File: src/rtl/noise_channel_pkg.sv
// Shared definitions for the sound voices and the mixer.
//   SAMPLE_W  : width of a voice volume / sample
//   LEN_MAX   : length-counter full scale (counter loads LEN_MAX - lenLoad)
//   LEN_W     : length-counter width, wide enough to hold LEN_MAX itself
//   DIV_W     : noise divider counter width
//   LFSR_W    : noise LFSR width
//   div_base  : noise divisor code -> base period in clk cycles
//   rise_edge : rising-edge detect of a slow frame tick sampled in the clk domain
package noise_channel_pkg;

  localparam int SAMPLE_W = 4;
  localparam int LEN_MAX  = 64;
  localparam int LEN_W    = 7;
  localparam int DIV_W    = 22;
  localparam int LFSR_W   = 15;

  function automatic logic [6:0] div_base(input logic [2:0] code);
    logic [6:0] base;
    case (code)
      3'd0:    base = 7'd8;
      3'd1:    base = 7'd16;
      3'd2:    base = 7'd32;
      3'd3:    base = 7'd48;
      3'd4:    base = 7'd64;
      3'd5:    base = 7'd80;
      3'd6:    base = 7'd96;
      default: base = 7'd112;
    endcase
    return base;
  endfunction

  function automatic logic rise_edge(input logic prev, input logic cur);
    return cur & ~prev;
  endfunction

endpackage

File: src/rtl/noise_channel_length_counter.sv
// Generic voice length counter: loads on trigger, counts down on each frame
// tick while enabled, sticks at zero.
//   clk, rst  : clock, async active-high reset
//   tick      : one-clk frame tick pulse
//   enable    : count enable
//   load      : trigger strobe, wins over a same-cycle tick
//   load_val  : value loaded on trigger
//   expire    : one-clk pulse on the cycle the counter goes 1 -> 0
module noise_channel_length_counter
  import noise_channel_pkg::*;
(
  input  logic             clk,
  input  logic             rst,
  input  logic             tick,
  input  logic             enable,
  input  logic             load,
  input  logic [LEN_W-1:0] load_val,
  output logic             expire
);

  logic [LEN_W-1:0] count;

  assign expire = ~load & tick & enable & (count == LEN_W'(1));

  always_ff @(posedge clk or posedge rst) begin
    if (rst) begin
      count <= '0;
    end else if (load) begin
      count <= load_val;
    end else if (tick && enable && count != '0) begin
      count <= count - LEN_W'(1);
    end
  end

endmodule

File: src/rtl/noise_channel.sv
// Noise voice: LFSR clocked by a programmable divider, output gated by the
// inverted LFSR LSB and scaled by a 64 Hz volume envelope; 256 Hz length
// counter shuts the voice off.
//   clk, rst          : 4.194304 MHz clock, async active-high reset
//   clk256, clk64     : frame tick levels, rising edges detected here
//   lenLoad/lenEnable : length load value and enable
//   startVol/envAdd/period : envelope initial volume, direction, step period
//   clkShift/divisor/widthMode : LFSR clock divider and short-mode select
//   trigger           : one-clk restart strobe
//   out               : registered 4-bit sample
module noise_channel
  import noise_channel_pkg::*;
(
  input  logic                clk,
  input  logic                rst,
  input  logic                clk256,
  input  logic                clk64,
  input  logic [5:0]          lenLoad,
  input  logic [SAMPLE_W-1:0] startVol,
  input  logic                envAdd,
  input  logic [2:0]          period,
  input  logic [3:0]          clkShift,
  input  logic                widthMode,
  input  logic [2:0]          divisor,
  input  logic                trigger,
  input  logic                lenEnable,
  output logic [SAMPLE_W-1:0] out
);

  logic                clk256_q, clk64_q;
  logic                tick256, tick64;
  logic                dac_en, enabled, len_expire;
  logic [SAMPLE_W-1:0] volume;
  logic [2:0]          env_timer;
  logic [DIV_W-1:0]    div_cnt, div_reload;
  logic [LFSR_W-1:0]   lfsr, lfsr_next;
  logic                lfsr_fb, lfsr_run;

  assign tick256    = rise_edge(clk256_q, clk256);
  assign tick64     = rise_edge(clk64_q, clk64);
  assign dac_en     = (startVol != '0) | envAdd;
  assign div_reload = DIV_W'(div_base(divisor)) << clkShift;
  assign lfsr_run   = clkShift < 4'd14;

  always_comb begin
    lfsr_fb   = lfsr[0] ^ lfsr[1];
    lfsr_next = {lfsr_fb, lfsr[LFSR_W-1:1]};
    if (widthMode) lfsr_next[6] = lfsr_fb;
  end

  always_ff @(posedge clk or posedge rst) begin
    if (rst) begin
      clk256_q <= 1'b0;
      clk64_q  <= 1'b0;
    end else begin
      clk256_q <= clk256;
      clk64_q  <= clk64;
    end
  end

  noise_channel_length_counter u_len (
    .clk      (clk),
    .rst      (rst),
    .tick     (tick256),
    .enable   (lenEnable),
    .load     (trigger),
    .load_val (LEN_W'(LEN_MAX) - LEN_W'(lenLoad)),
    .expire   (len_expire)
  );

  always_ff @(posedge clk or posedge rst) begin
    if (rst)             enabled <= 1'b0;
    else if (!dac_en)    enabled <= 1'b0;
    else if (trigger)    enabled <= 1'b1;
    else if (len_expire) enabled <= 1'b0;
  end

  // A timer of 0 (never triggered) is treated like 1 so the first tick steps.
  always_ff @(posedge clk or posedge rst) begin
    if (rst) begin
      volume    <= '0;
      env_timer <= '0;
    end else if (trigger) begin
      volume    <= startVol;
      env_timer <= period;
    end else if (tick64 && period != '0) begin
      if (env_timer <= 3'd1) begin
        env_timer <= period;
        if (envAdd && volume != 4'd15)     volume <= volume + 4'd1;
        else if (!envAdd && volume != '0)  volume <= volume - 4'd1;
      end else begin
        env_timer <= env_timer - 3'd1;
      end
    end
  end

  // Divider at 0 means parked since reset: the LFSR holds 7FFF until the
  // first trigger loads a period.
  always_ff @(posedge clk or posedge rst) begin
    if (rst) begin
      div_cnt <= '0;
      lfsr    <= '1;
    end else if (trigger) begin
      div_cnt <= div_reload;
      lfsr    <= '1;
    end else if (div_cnt == DIV_W'(1)) begin
      div_cnt <= div_reload;
      if (lfsr_run) lfsr <= lfsr_next;
    end else if (div_cnt != '0) begin
      div_cnt <= div_cnt - DIV_W'(1);
    end
  end

  always_ff @(posedge clk or posedge rst) begin
    if (rst) out <= '0;
    else     out <= (enabled && !lfsr[0]) ? volume : '0;
  end

endmodule

File: config.mk
export PLATFORM = ihp-sg13g2
export DESIGN_NAME = noise_channel
export DESIGN_NICKNAME = d
export VERILOG_FILES = /design/src/rtl/noise_channel_pkg.sv /design/src/rtl/noise_channel_length_counter.sv /design/src/rtl/noise_channel.sv
export SDC_FILE = /design/constraint.sdc
export NUM_CORES = 1
export LEC_CHECK = 0
export BUFFER_PORTS_ARGS = -buffer_cell sg13g2_buf_4
export CORE_MARGIN = 24
export CORE_UTILIZATION = 50
export CTS_CLUSTER_DIAMETER = 60
export DETAILED_ROUTE_END_ITERATION = 7
export HOLD_SLACK_MARGIN = 0.02
export PLACE_DENSITY = 0.78
export SLEW_MARGIN = 20
export SYNTH_ARGS = -nofsm -noshare
export SYNTH_HDL_FRONTEND = slang
export SYNTH_SLANG_ARGS = --single-unit
export TNS_END_PERCENT = 20
File: constraint.sdc
create_clock -name clk -period 1.4 [get_ports clk]
set_input_delay 0 -clock clk [delete_from_list [all_inputs] [get_ports clk]]
set_output_delay 0 -clock clk [all_outputs]
set_load 0.02 [all_outputs]
==> key figures, run 1 <==
Floorplan
  • Initial Util: between 50% and 60%
  • Core ar.: 0.0118 mm2
  • Boundary Pins: 32
  • Num tapcells: 0
  • Die H: around 160 um
  • Num rows: 28
  • Full die area: 0.0254 mm2
  • DIE WIDTH: around 160 um

Global route
  • Vias in the first global route: 3232
  • Initial antenna violation count: 0
  • Gr usage total: 6.78%
  • GRT Residual Overflow: 0
  • Largest net degree at the start of global routing: 17
  • First-pass GRT wire length: 20.2 mm

Placement
  • RD Place Congestion: slightly below 0.5
  • Port buffer count: 31
  • Hpwl dp: 9.16 mm
  • Pre-CTS WS: between 30 and 40 ps
  • DP Area: around 0.0068 mm2

Detailed routing
  • DR WL/cell: 24.5 um
  • DRT antenna net count: 0
  • DRT Pass-1 Iters: 4
  • Drt total wl: 12.3 mm
  • Drt drc: 0
  • Drt initial violations: 321
  • Vias per cell: 6.44
  • Vias: ~3200

Timing
  • Final worst setup slack: roughly 83 ps
  • Final min period: 1320 ps
  • Slew HR: 85.5%
  • Final period util: between 90% and 100%
  • Slew Limit Fails: 0
  • Count of final setup violators: 0
  • Max-fanout violation count: 1
  • Clk_skew: 3.87 ps
  • Fin. Hold Viols: 0
  • Tightest Pin Transition: approximately 360 ps
  • Fmax: roughly 760 MHz

CTS
  • Skew-Pair Late Insertion Delay: 330 ps
  • Max clock buf depth: 2
  • CTS sink cnt: 58
  • Num CTS Buffers: 17
  • CTS H-tree depth: 4
  • CTS clk-pin slew, worst paths: 30 ps
  • Clk root buf: buf_4
  • TritonCTS clock tree: done

Synthesis
  • Synth top area cells: dfrbpq_1 46%, mux2_1 7.3%, o21ai_1 7.2%
  • Sequential area share after synthesis: 45.7%
  • Commonest cells post-synth: 58 x dfrbpq_1, 49 x o21ai_1, 37 x nand2_1
  • Ys flop type: dfrbpq_1
  • Synth Register Bits: 58
  • Library cells used by synthesis: 32
  • Gate Count Post-Synth: 392
  • Post-synth top area cell: dfrbpq_1
  • Total number of yosys warnings: 1
  • Share of the synthesized area in the top cell type: 45.7%
  • Netlist Area Pre-Place: 0.00621 mm2
  • Syn Nets: 420
  • Mean Syn Cell Area: 15.8 um2
  • Most frequent cell after synthesis: dfrbpq_1

Worst setup path
  • CP Cell Sequence: nor4_2 -> buf_1 -> and4_1 -> a21o_1 -> nand2_2 -> o21ai_1
  • Top Family by Delay on Critical Path: simple AND/OR/NAND/NOR gates
  • CP Data Required Time: approximately 1600 ps
  • Setup Crit Path Kind: flop to flop
  • Worst setup startpoint: div_cnt[19]
  • Critical path buffers and inverters: 1
  • Reg2reg setup slack: 80 ps
  • CP max stage cell: and4_1
  • Critical Path AT: 1510 ps
  • Reg2Reg Depth: 6
  • RR Endpoint: div_cnt[3]
  • CP max FO: 5
  • Crit start category: flop
  • Peak per-stage delay on the critical path: approximately 240 ps
  • Worst setup EP type: flop
  • Reg2reg start: div_cnt[19]

Min path
  • Hold Path Class: input port to flop
  • WHS Endpoint: div_cnt[12]
  • Critical hold path startpoint: clkShift[0]
  • Worst hold path cell count: 5

Run status
  • Status: finished, violations left
  • Violations in the final reports: fanout limit

Pwr
  • PwrDens: 674 mW/mm2
  • Peak VDD IR: 8.57 mV
  • LEAKAGE: 305 nW

Final layout
  • Antenna diodes: 0
  • Share of cells above drive strength 1: 13.7%
  • Design area: between 0.007 and 0.008 mm2
  • Layout area overhead: 26.1%
  • Post-layout nets: between 500 and 600

Flow run
  • MaxCap Viol Count: 0
worst register-to-register path, stage by stage, from the launching register on:
cell and delay (ps):
dfrbpq_1 220, nor4_2 170, buf_1 150, and4_1 240
a21o_1 160, nand2_2 120, o21ai_1 130
logic make-up after synthesis:
group                  synth area share [%]
multiplexers                           7.30
flip-flops                             45.7
buffers and inverters                  3.68
AND/OR/NAND/NOR                        26.9
XOR/XNOR                               2.34
AO/OA/AOI/OAI                          14.1
cell usage in the layout, fill, tap and decap left out, types with 2 or more instances in the layout:
master	instances
buf_8	16
a21oi_1	25
nand3_1	13
dlygate4sd3_1	33
or4_1	4
a22oi_1	6
xor2_1	3
a221oi_1	4
o21ai_1	49
nor4_2	5
a21o_1	4
buf_2	6
nand2_1	36
or2_1	5
nand2b_1	6
inv_1	25
nor3_1	18
xnor2_1	7
nor4_1	7
nor3_2	3
a21oi_2	2
nor2_1	20
nand4_1	4
or3_1	4
nand2_2	3
buf_4	33
dfrbpq_1	58
and4_1	3
buf_1	32
nand3b_1	9
nor2b_1	25
and2_1	9
mux2_1	25
flip-flops by register name, summed over array words and instances, names as in the netlist:
name and count:
clk64_q 1, div_cnt 22, volume 4, enabled 1, env_timer 3, out 4
lfsr 15, u_len.count 7, clk256_q 1
cell type report:
cell class                      count  area, um2
Sequential cell                    58       2840
Clock buffer                       17        392
Inverter                           19        103
Multi-Input combinational cell    301       3170
Timing Repair Buffer              103       1290
Fill cell                         568       3960
Clock inverter                      6       32.7
how the worst max path moves through the flow:
stage | to | slack, ps | depth (start not counted)
5_1_grt | lfsr[13] | -4 | 7
4_1_cts | div_cnt[3] | 4 | 6
6_report | div_cnt[3] | 80 | 6
3_3_place_gp | div_cnt[18] | 100 | 6
3_5_place_dp | div_cnt[3] | 30 | 6
2_1_floorplan | lfsr[0] | 150 | 7
through the flow:
step,hold slack [ps],setup TNS (ps),std cells,power (W),util (%)
3_3_place_gp,95.1,0,446,0.00377,57.9
4_1_cts,90.6,0,502,0.00524,66.0
2_1_floorplan,32.2,0,392,0.00350,-
6_report,108,0,504,0.00528,66.4
5_1_grt,92.2,-8.15,504,0.00551,66.4
3_5_place_dp,96.4,0,446,0.00382,57.9
where the power goes:
part | internal (W) | total [W] | switching (W)
registers | 0.00258 | 0.00275 | 0.000168
clock network | 0.000871 | 0.00136 | 0.000486
logic | 0.000533 | 0.00117 | 0.000639
layer usage:
metal / GRT usage [%] / vias up / wire, um
Metal1: - / 1653 / -
Metal3: 9.52 / 120 / 5070
Metal5: 0 / - / 33
Metal2: 18.6 / 1471 / 6660
Metal4: 0.0349 / 3 / 577
repair_timing:
action,in CTS,in global routing
setup endpoints to repair,0,24
endpoints found under the hold margin,33,0
hold buffers,33,0
resized for setup,0,7
setup buffers,0,2
Power figures use the tool's default switching activity.
==> run 2: changes to the inputs <==
--- a/config.mk
+++ b/config.mk
@@ -7,2 +7,3 @@
 export LEC_CHECK = 0
+export ABC_AREA = 1
 export BUFFER_PORTS_ARGS = -buffer_cell sg13g2_buf_4
==> constraint.sdc (replaced) <==
create_clock -name clk -period 1.6 [get_ports clk]
set_input_delay 0 -clock clk [delete_from_list [all_inputs] [get_ports clk]]
set_output_delay 0 -clock clk [all_outputs]
set_load 0.01 [all_outputs]
==> run 2 against run 1 <==
Against the previous run:
- the run still ends with fanout limit unresolved
- synthesized cell count rose by 17%
- total power fell by 19%
- clock skew rose by 0.55 ps
- critical endpoint is now u_len.count[2]
==> key figures, run 2 <==
Timing
  • RSZ-0062 raised after global routing: false
  • Setup TNS Final: 0 ps
  • Final worst setup slack: 191 ps
  • Max-fanout violation count: 1
  • Clk_skew: 4.41 ps
  • Count of final setup violators: 0
  • Slew Limit Fails: 0
  • Slew HR: between 90% and 100%
  • Final period util: 88.1%
  • Tightest Pin Transition: 238 ps
  • Final min period: 1410 ps
  • Fin. Hold Viols: 0
  • Fmax: 710 MHz

Detailed routing
  • Drt initial violations: 273
  • DR WL/cell: 19.9 um
  • DRT Pass-1 Iters: 4
  • Vias: 3266
  • Drt drc: 0
  • Vias per cell: between 5 and 6
  • DRT antenna net count: 0
  • Drt total wl: 11.2 mm

Pwr
  • Internal power: 0.00334 W
  • Combinational Power Share: about 18%
  • Peak VDD IR: 5.22 mV
  • Reg power frac: between 50% and 60%
  • Switching Share: 22.3%
  • Clock share of power: 27.6%
  • LEAKAGE: 312 nW
  • NetSw: 0.000955 W
  • PwrDens: 564 mW/mm2

Worst setup path
  • Setup Crit Path Kind: flop to flop
  • Reg2reg start: u_len.count[0]
  • Critical Path AT: between 1500 and 2000 ps
  • Worst setup EP type: flop
  • Peak per-stage delay on the critical path: 200 ps
  • RR Endpoint: u_len.count[2]
  • CP max stage cell: dfrbpq_1
  • Reg2Reg Depth: 8
  • Critical path's most frequent cell: nor2_1
  • CP Cell Sequence: nor2_1 -> nand3_1 -> nor2_1 -> a21oi_1 -> nor2_1 -> buf_2 -> o21ai_1 -> o21ai_1
  • Reg2reg setup slack: 190 ps
  • Crit start category: flop
  • CP max FO: 8
  • CP Data Required Time: 1800 ps

Final layout
  • Seq. cell area: 0.00284 mm2
  • Most frequent cells in the layout: 85 x nand2_1, 63 x inv_1, 58 x dfrbpq_1
  • Post-layout nets: around 580
  • Most common cell after layout, fill and taps aside: nand2_1
  • Largest register by flop count: div_cnt
  • Number of fill cells: 570
  • Antenna diodes: 0
  • Max reg flops: 22
  • Layout area overhead: 24.7%
  • Largest regs: div_cnt: 22 flops, lfsr: 15 flops, u_len.count: 7 flops
  • Area of the multi-input gates: 0.00283 mm2
  • Share of cells above drive strength 1: 10.4%
  • Design area: roughly 0.0076 mm2

CTS
  • CTS H-tree depth: 4
  • Skew-Pair Late Insertion Delay: between 300 and 400 ps
  • CTS sink cnt: 58
  • Setup Fix Bufs, Post-CTS: 0
  • CTS clk-pin slew, worst paths: 30 ps
  • Num CTS Buffers: 17
  • Max clock buf depth: 2
  • Clk root buf: buf_4
  • TritonCTS clock tree: done

Placement
  • Pre-CTS WS: roughly 120 ps
  • Port buffer count: 31
  • RD Place Congestion: roughly 0.50
  • DP Area: ~0.0067 mm2
  • Hpwl dp: between 8 and 9 mm

Synthesis
  • Synth top area cells: dfrbpq_1 47%, nand2_1 10%, o21ai_1 7.0%
  • Syn Nets: 485
  • Sequential area share after synthesis: a little under half
  • Total number of yosys warnings: 1
  • Share of the synthesized area in the top cell type: 46.5%
  • Library cells used by synthesis: 25
  • Ys flop type: dfrbpq_1
  • Gate Count Post-Synth: 457
  • Post-synth top area cell: dfrbpq_1
  • Synth Register Bits: 58
  • Netlist Area Pre-Place: 0.00611 mm2
  • Most frequent cell after synthesis: nand2_1
  • Commonest cells post-synth: 85 x nand2_1, 58 x dfrbpq_1, 57 x inv_1
  • Mean Syn Cell Area: roughly 13 um2

Floorplan
  • Full die area: 0.0251 mm2
  • DIE WIDTH: 159 um
  • Num rows: 28
  • Initial Util: 52.3%
  • Num tapcells: 0
  • Core ar.: 0.0117 mm2
  • Die H: 159 um
  • Boundary Pins: 32

Global route
  • First-pass GRT wire length: roughly 19 mm
  • Largest net degree at the start of global routing: 17
  • Initial antenna violation count: 0
  • GRT Residual Overflow: 0
  • Gr usage total: 6.29%
  • Vias in the first global route: 3234

Run status
  • Violations in the final reports: fanout limit
  • Status: finished, violations left

Min path
  • WHS Endpoint: u_len.count[6]
  • Critical hold path startpoint: lenEnable
  • Worst hold path cell count: 5
  • Hold Path Class: input port to flop

Flow run
  • MaxCap Viol Count: 0
## run 2: cell types whose count changed after synthesis, moves of 9 or more
cell     before  now
nand2_1      37   85
inv_1        19   57
nor2_1       20   55
mux2_1       25    1
nand3_1      13   33
nor2b_1      26   10
nor4_1        9    0
## run 2: worst max path at each step
stage	slack (ps)	to	start
2_1_floorplan	310	div_cnt[8]	div_cnt[1]
3_3_place_gp	200	lfsr[11]	div_cnt[16]
3_5_place_dp	120	lfsr[8]	div_cnt[13]
4_1_cts	120	lfsr[0]	div_cnt[13]
5_1_grt	2	u_len.count[2]	u_len.count[0]
6_report	190	u_len.count[2]	u_len.count[0]
## run 2: logic make-up (layout without fill, tap and decap cells)
family / count (synthesis) / count (layout) / synth area share [%]
compound gates: 89 / 89 / 13.6
mux: 1 / 1 / 0.297
flops: 58 / 58 / 46.5
simple gates: 230 / 230 / 30.8
xor+xnor: 6 / 6 / 1.43
buf+inv: 73 / 176 / 7.25
## run 2: per-stage QoR
step	hold slack [ps]	util, %	instances	power (W)
2_1_floorplan	32.2	-	457	0.00286
3_3_place_gp	96.0	57.3	507	0.00305
3_5_place_dp	96.5	57.3	507	0.00307
4_1_cts	26.5	65.1	560	0.00431
5_1_grt	60.4	65.2	560	0.00451
6_report	45.7	65.2	560	0.00429
## run 2: routing by layer
metal	wire, um	part of all wire, %	vias up	track usage [%]
Metal3	4830	43	97	9.93
Metal2	5890	53	1426	15.7
Metal4	442	4.0	0	0.228
Metal1	-	-	1743	-
Metal5	0	0	-	0
## run 2: area by class of cell
type	count	area share, %
Sequential cell	58	37.3
Multi-Input combinational cell	326	37.1
Timing Repair Buffer	95	15.8
Clock buffer	17	5.15
Inverter	58	4.17
Clock inverter	6	0.429
## run 2: repair_timing
item | in CTS | in global routing
hold buffers | 30 | 0
endpoints found under the hold margin | 30 | 0
endpoints found under the setup margin | 0 | 12
resized for setup | 0 | 1
## run 2: power groups by stage
stage / sequential, W / combinational [W] / clock, W
global route: 0.00235 / 0.000881 / 0.00127
detailed placement: 0.00235 / 0.000719 / 0
floorplan: 0.00233 / 0.000535 / 0
global placement: 0.00235 / 0.000700 / 0
finish: 0.00234 / 0.000774 / 0.00118
CTS: 0.00233 / 0.000770 / 0.00120
## run 2: worst max-delay path: cells and delay by family, from the launching register on
family | cells | cell delay, ps
buf+inv | 1 | 170
simple gates | 4 | 650
flops | 1 | 200
compound gates | 3 | 250
==> run 3: changes to the inputs <==
Settings changed: SYNTH_HIERARCHICAL set to 1.
==> run 3 against run 2 <==
Against the previous run:
- the flow still finishes with violations (fanout limit)
- critical path depth increased by 4
- register-to-register slack about the same
- critical path type unchanged
- sequential share of layout area is 1.1 points lower
- clock power barely moved
==> key figures, run 3 <==
Run status
  • Status: finished, violations left
  • Violations in the final reports: fanout limit

Synthesis
  • Gate Count Post-Synth: 484
  • Syn Nets: 512
  • Library cells used by synthesis: 27
  • Commonest cells post-synth: 109 x nand2_1, 58 x dfrbpq_1, 56 x inv_1
  • Netlist Area Pre-Place: 0.00638 mm2
  • Ys flop type: dfrbpq_1
  • Synth Register Bits: 58
  • Sequential area share after synthesis: between 40 and 50%
  • Mean Syn Cell Area: 13.2 um2
  • Post-synth top area cell: dfrbpq_1
  • Most frequent cell after synthesis: nand2_1
  • Total number of yosys warnings: 4
  • Synth top area cells: dfrbpq_1 45%, nand2_1 12%, a21oi_1 6.3%
  • Share of the synthesized area in the top cell type: 44.5%

Timing
  • Tightest Pin Transition: ~400 ps
  • Fin. Hold Viols: 0
  • Fmax: around 720 MHz
  • Slew Limit Fails: 0
  • Final period util: 87.4%
  • Final min period: around 1400 ps
  • Slew HR: 84.2%
  • Count of final setup violators: 0
  • Clk_skew: 4.25 ps
  • Setup TNS Final: 0 ps
  • Final worst setup slack: 202 ps
  • RSZ-0062 raised after global routing: false
  • Max-fanout violation count: 1

Placement
  • RD Place Congestion: 0.475
  • Port buffer count: 31
  • Hpwl dp: 8.78 mm
  • Placed cell count: 533
  • DP Area: 0.00692 mm2
  • Pre-CTS WS: 181 ps

Final layout
  • Largest regs: div_cnt: 22 flops, lfsr: 15 flops, u_len/count: 7 flops
  • Number of fill cells: ~650
  • Layout area overhead: 22.8%
  • Share of cells above drive strength 1: between 10% and 20%
  • Design area: 0.00784 mm2
  • Fin util: a little under two thirds
  • Antenna diodes: 0
  • Most common cell after layout, fill and taps aside: nand2_1
  • Max reg flops: 22
  • Most frequent cells in the layout: 109 x nand2_1, 62 x inv_1, 58 x dfrbpq_1
  • Largest register by flop count: div_cnt
  • Finished Layout Cells: 587
  • Seq. cell area: around 0.0028 mm2
  • Area of the multi-input gates: 0.00306 mm2
  • Post-layout nets: 611

Flow run
  • MaxCap Viol Count: 0

Global route
  • Gr usage total: 6.37%
  • Initial antenna violation count: 0
  • Largest net degree at the start of global routing: 17
  • GRT Residual Overflow: 0
  • First-pass GRT wire length: 19.6 mm
  • Vias in the first global route: 3410

CTS
  • CTS H-tree depth: 4
  • Clk root buf: buf_4
  • Skew-Pair Late Insertion Delay: 330 ps
  • TritonCTS clock tree: done
  • CTS sink cnt: 58
  • CTS clk-pin slew, worst paths: about 30 ps
  • Num CTS Buffers: 17
  • Max clock buf depth: 2

Worst setup path
  • Setup Crit Path Kind: flop to flop
  • CP max FO: 7
  • Reg2reg start: div_cnt[4]
  • Reg2Reg Depth: 12
  • Critical Path AT: 1600 ps
  • Crit start category: flop
  • CP Data Required Time: roughly 1800 ps
  • RR Endpoint: div_cnt[13]
  • Reg2reg setup slack: 200 ps
  • Worst setup EP type: flop

Min path
  • Critical hold path startpoint: divisor[1]
  • Worst hold path cell count: 6
  • Hold Path Class: input port to flop
  • WHS Endpoint: div_cnt[3]

Detailed routing
  • Vias per cell: 5.92
  • Drt total wl: roughly 12 mm
  • DRT antenna net count: 0
  • DR WL Metal4: around 610 um
  • Vias: 3477
  • DRT Pass-1 Iters: 4
  • Wl on Metal2: 6.20 mm
  • DR WL/cell: 19.7 um
  • Metal3 WL: between 4 and 5 mm
  • Drt drc: 0
  • Drt initial violations: around 250

Pwr
  • LEAKAGE: around 330 nW
  • PwrDens: 547 mW/mm2
  • Peak VDD IR: 5.76 mV

Floorplan
  • Boundary Pins: 32
  • Die H: 161 um
  • DIE WIDTH: between 150 and 200 um
  • Num tapcells: 0
  • Full die area: 0.0259 mm2
  • Initial Util: 51.6%
  • Num rows: 29
  • Core ar.: 0.0124 mm2
==> run 3: cell type report <==
type	count	area share, %
clock buffer	17	5.00
multi-input combinational	352	39.1
sequential	58	36.3
timing repair buffer	97	15.3
clock inverter	6	0.417
inverter	57	3.98
==> run 3: metal layers <==
layer / track usage, % / vias to the layer above / share of wire [%]
Metal5: 0 / - / 0
Metal3: 9.46 / 98 / 41
Metal2: 16.7 / 1548 / 54
Metal1: - / 1831 / -
Metal4: 0.191 / 0 / 5.3
==> run 3: metrics by stage <==
stage                     hold WS (ps)  power (W)
after floorplan                   32.2    0.00285
after global placement            94.2    0.00302
after detailed placement          97.3    0.00305
after CTS                         44.9    0.00428
after global routing              70.4    0.00449
final                             53.4    0.00429
==> run 3: power breakdown <==
| part | switching [W] | internal [W] | total [W] |
|---|---|---|---|
| Clock | 0.000417 | 0.000762 | 0.00118 |
| Combinational | 0.000458 | 0.000329 | 0.000787 |
| Sequential | 0.0000997 | 0.00222 | 0.00232 |
| Total | 0.000975 | 0.00331 | 0.00429 |
==> run 3: critical path, stage by stage, from the launching register on <==
cell and delay (ps):
dfrbpq_1 180, nor2_1 60, nand3_1 160, buf_1 120
nor3_2 100, buf_1 150, buf_2 140, nand3_1 100
nand2b_1 60, nand3_1 70, nand2_1 50, nor2b_1 30
nor2_1 50
==> run 3: cells by family after synthesis <==
group,Yosys count,share of synthesized area [%]
flip-flops,58,44.5
AO/OA/AOI/OAI,92,13.3
XOR/XNOR,7,1.59
AND/OR/NAND/NOR,253,33.1
buffers and inverters,74,7.48
==> run 3: worst max path at each step <==
stage | start | end | slack, ps | cells after the start
final | div_cnt[4] | div_cnt[13] | 200 | 12
after global routing | div_cnt[4] | div_cnt[13] | 20 | 11
after CTS | div_cnt[4] | div_cnt[11] | 170 | 11
after detailed placement | div_cnt[2] | div_cnt[11] | 180 | 11
after global placement | div_cnt[13] | div_cnt[13] | 250 | 9
after floorplan | rst | clk256_q | 500 | 1
==> run 3: what timing repair did <==
item                                    CTS  global route
hold buffers                             29             0
resized for setup                         0             2
endpoints found under the setup margin    0             6
setup buffers                             0             2
hold endpoints to repair                 29             0
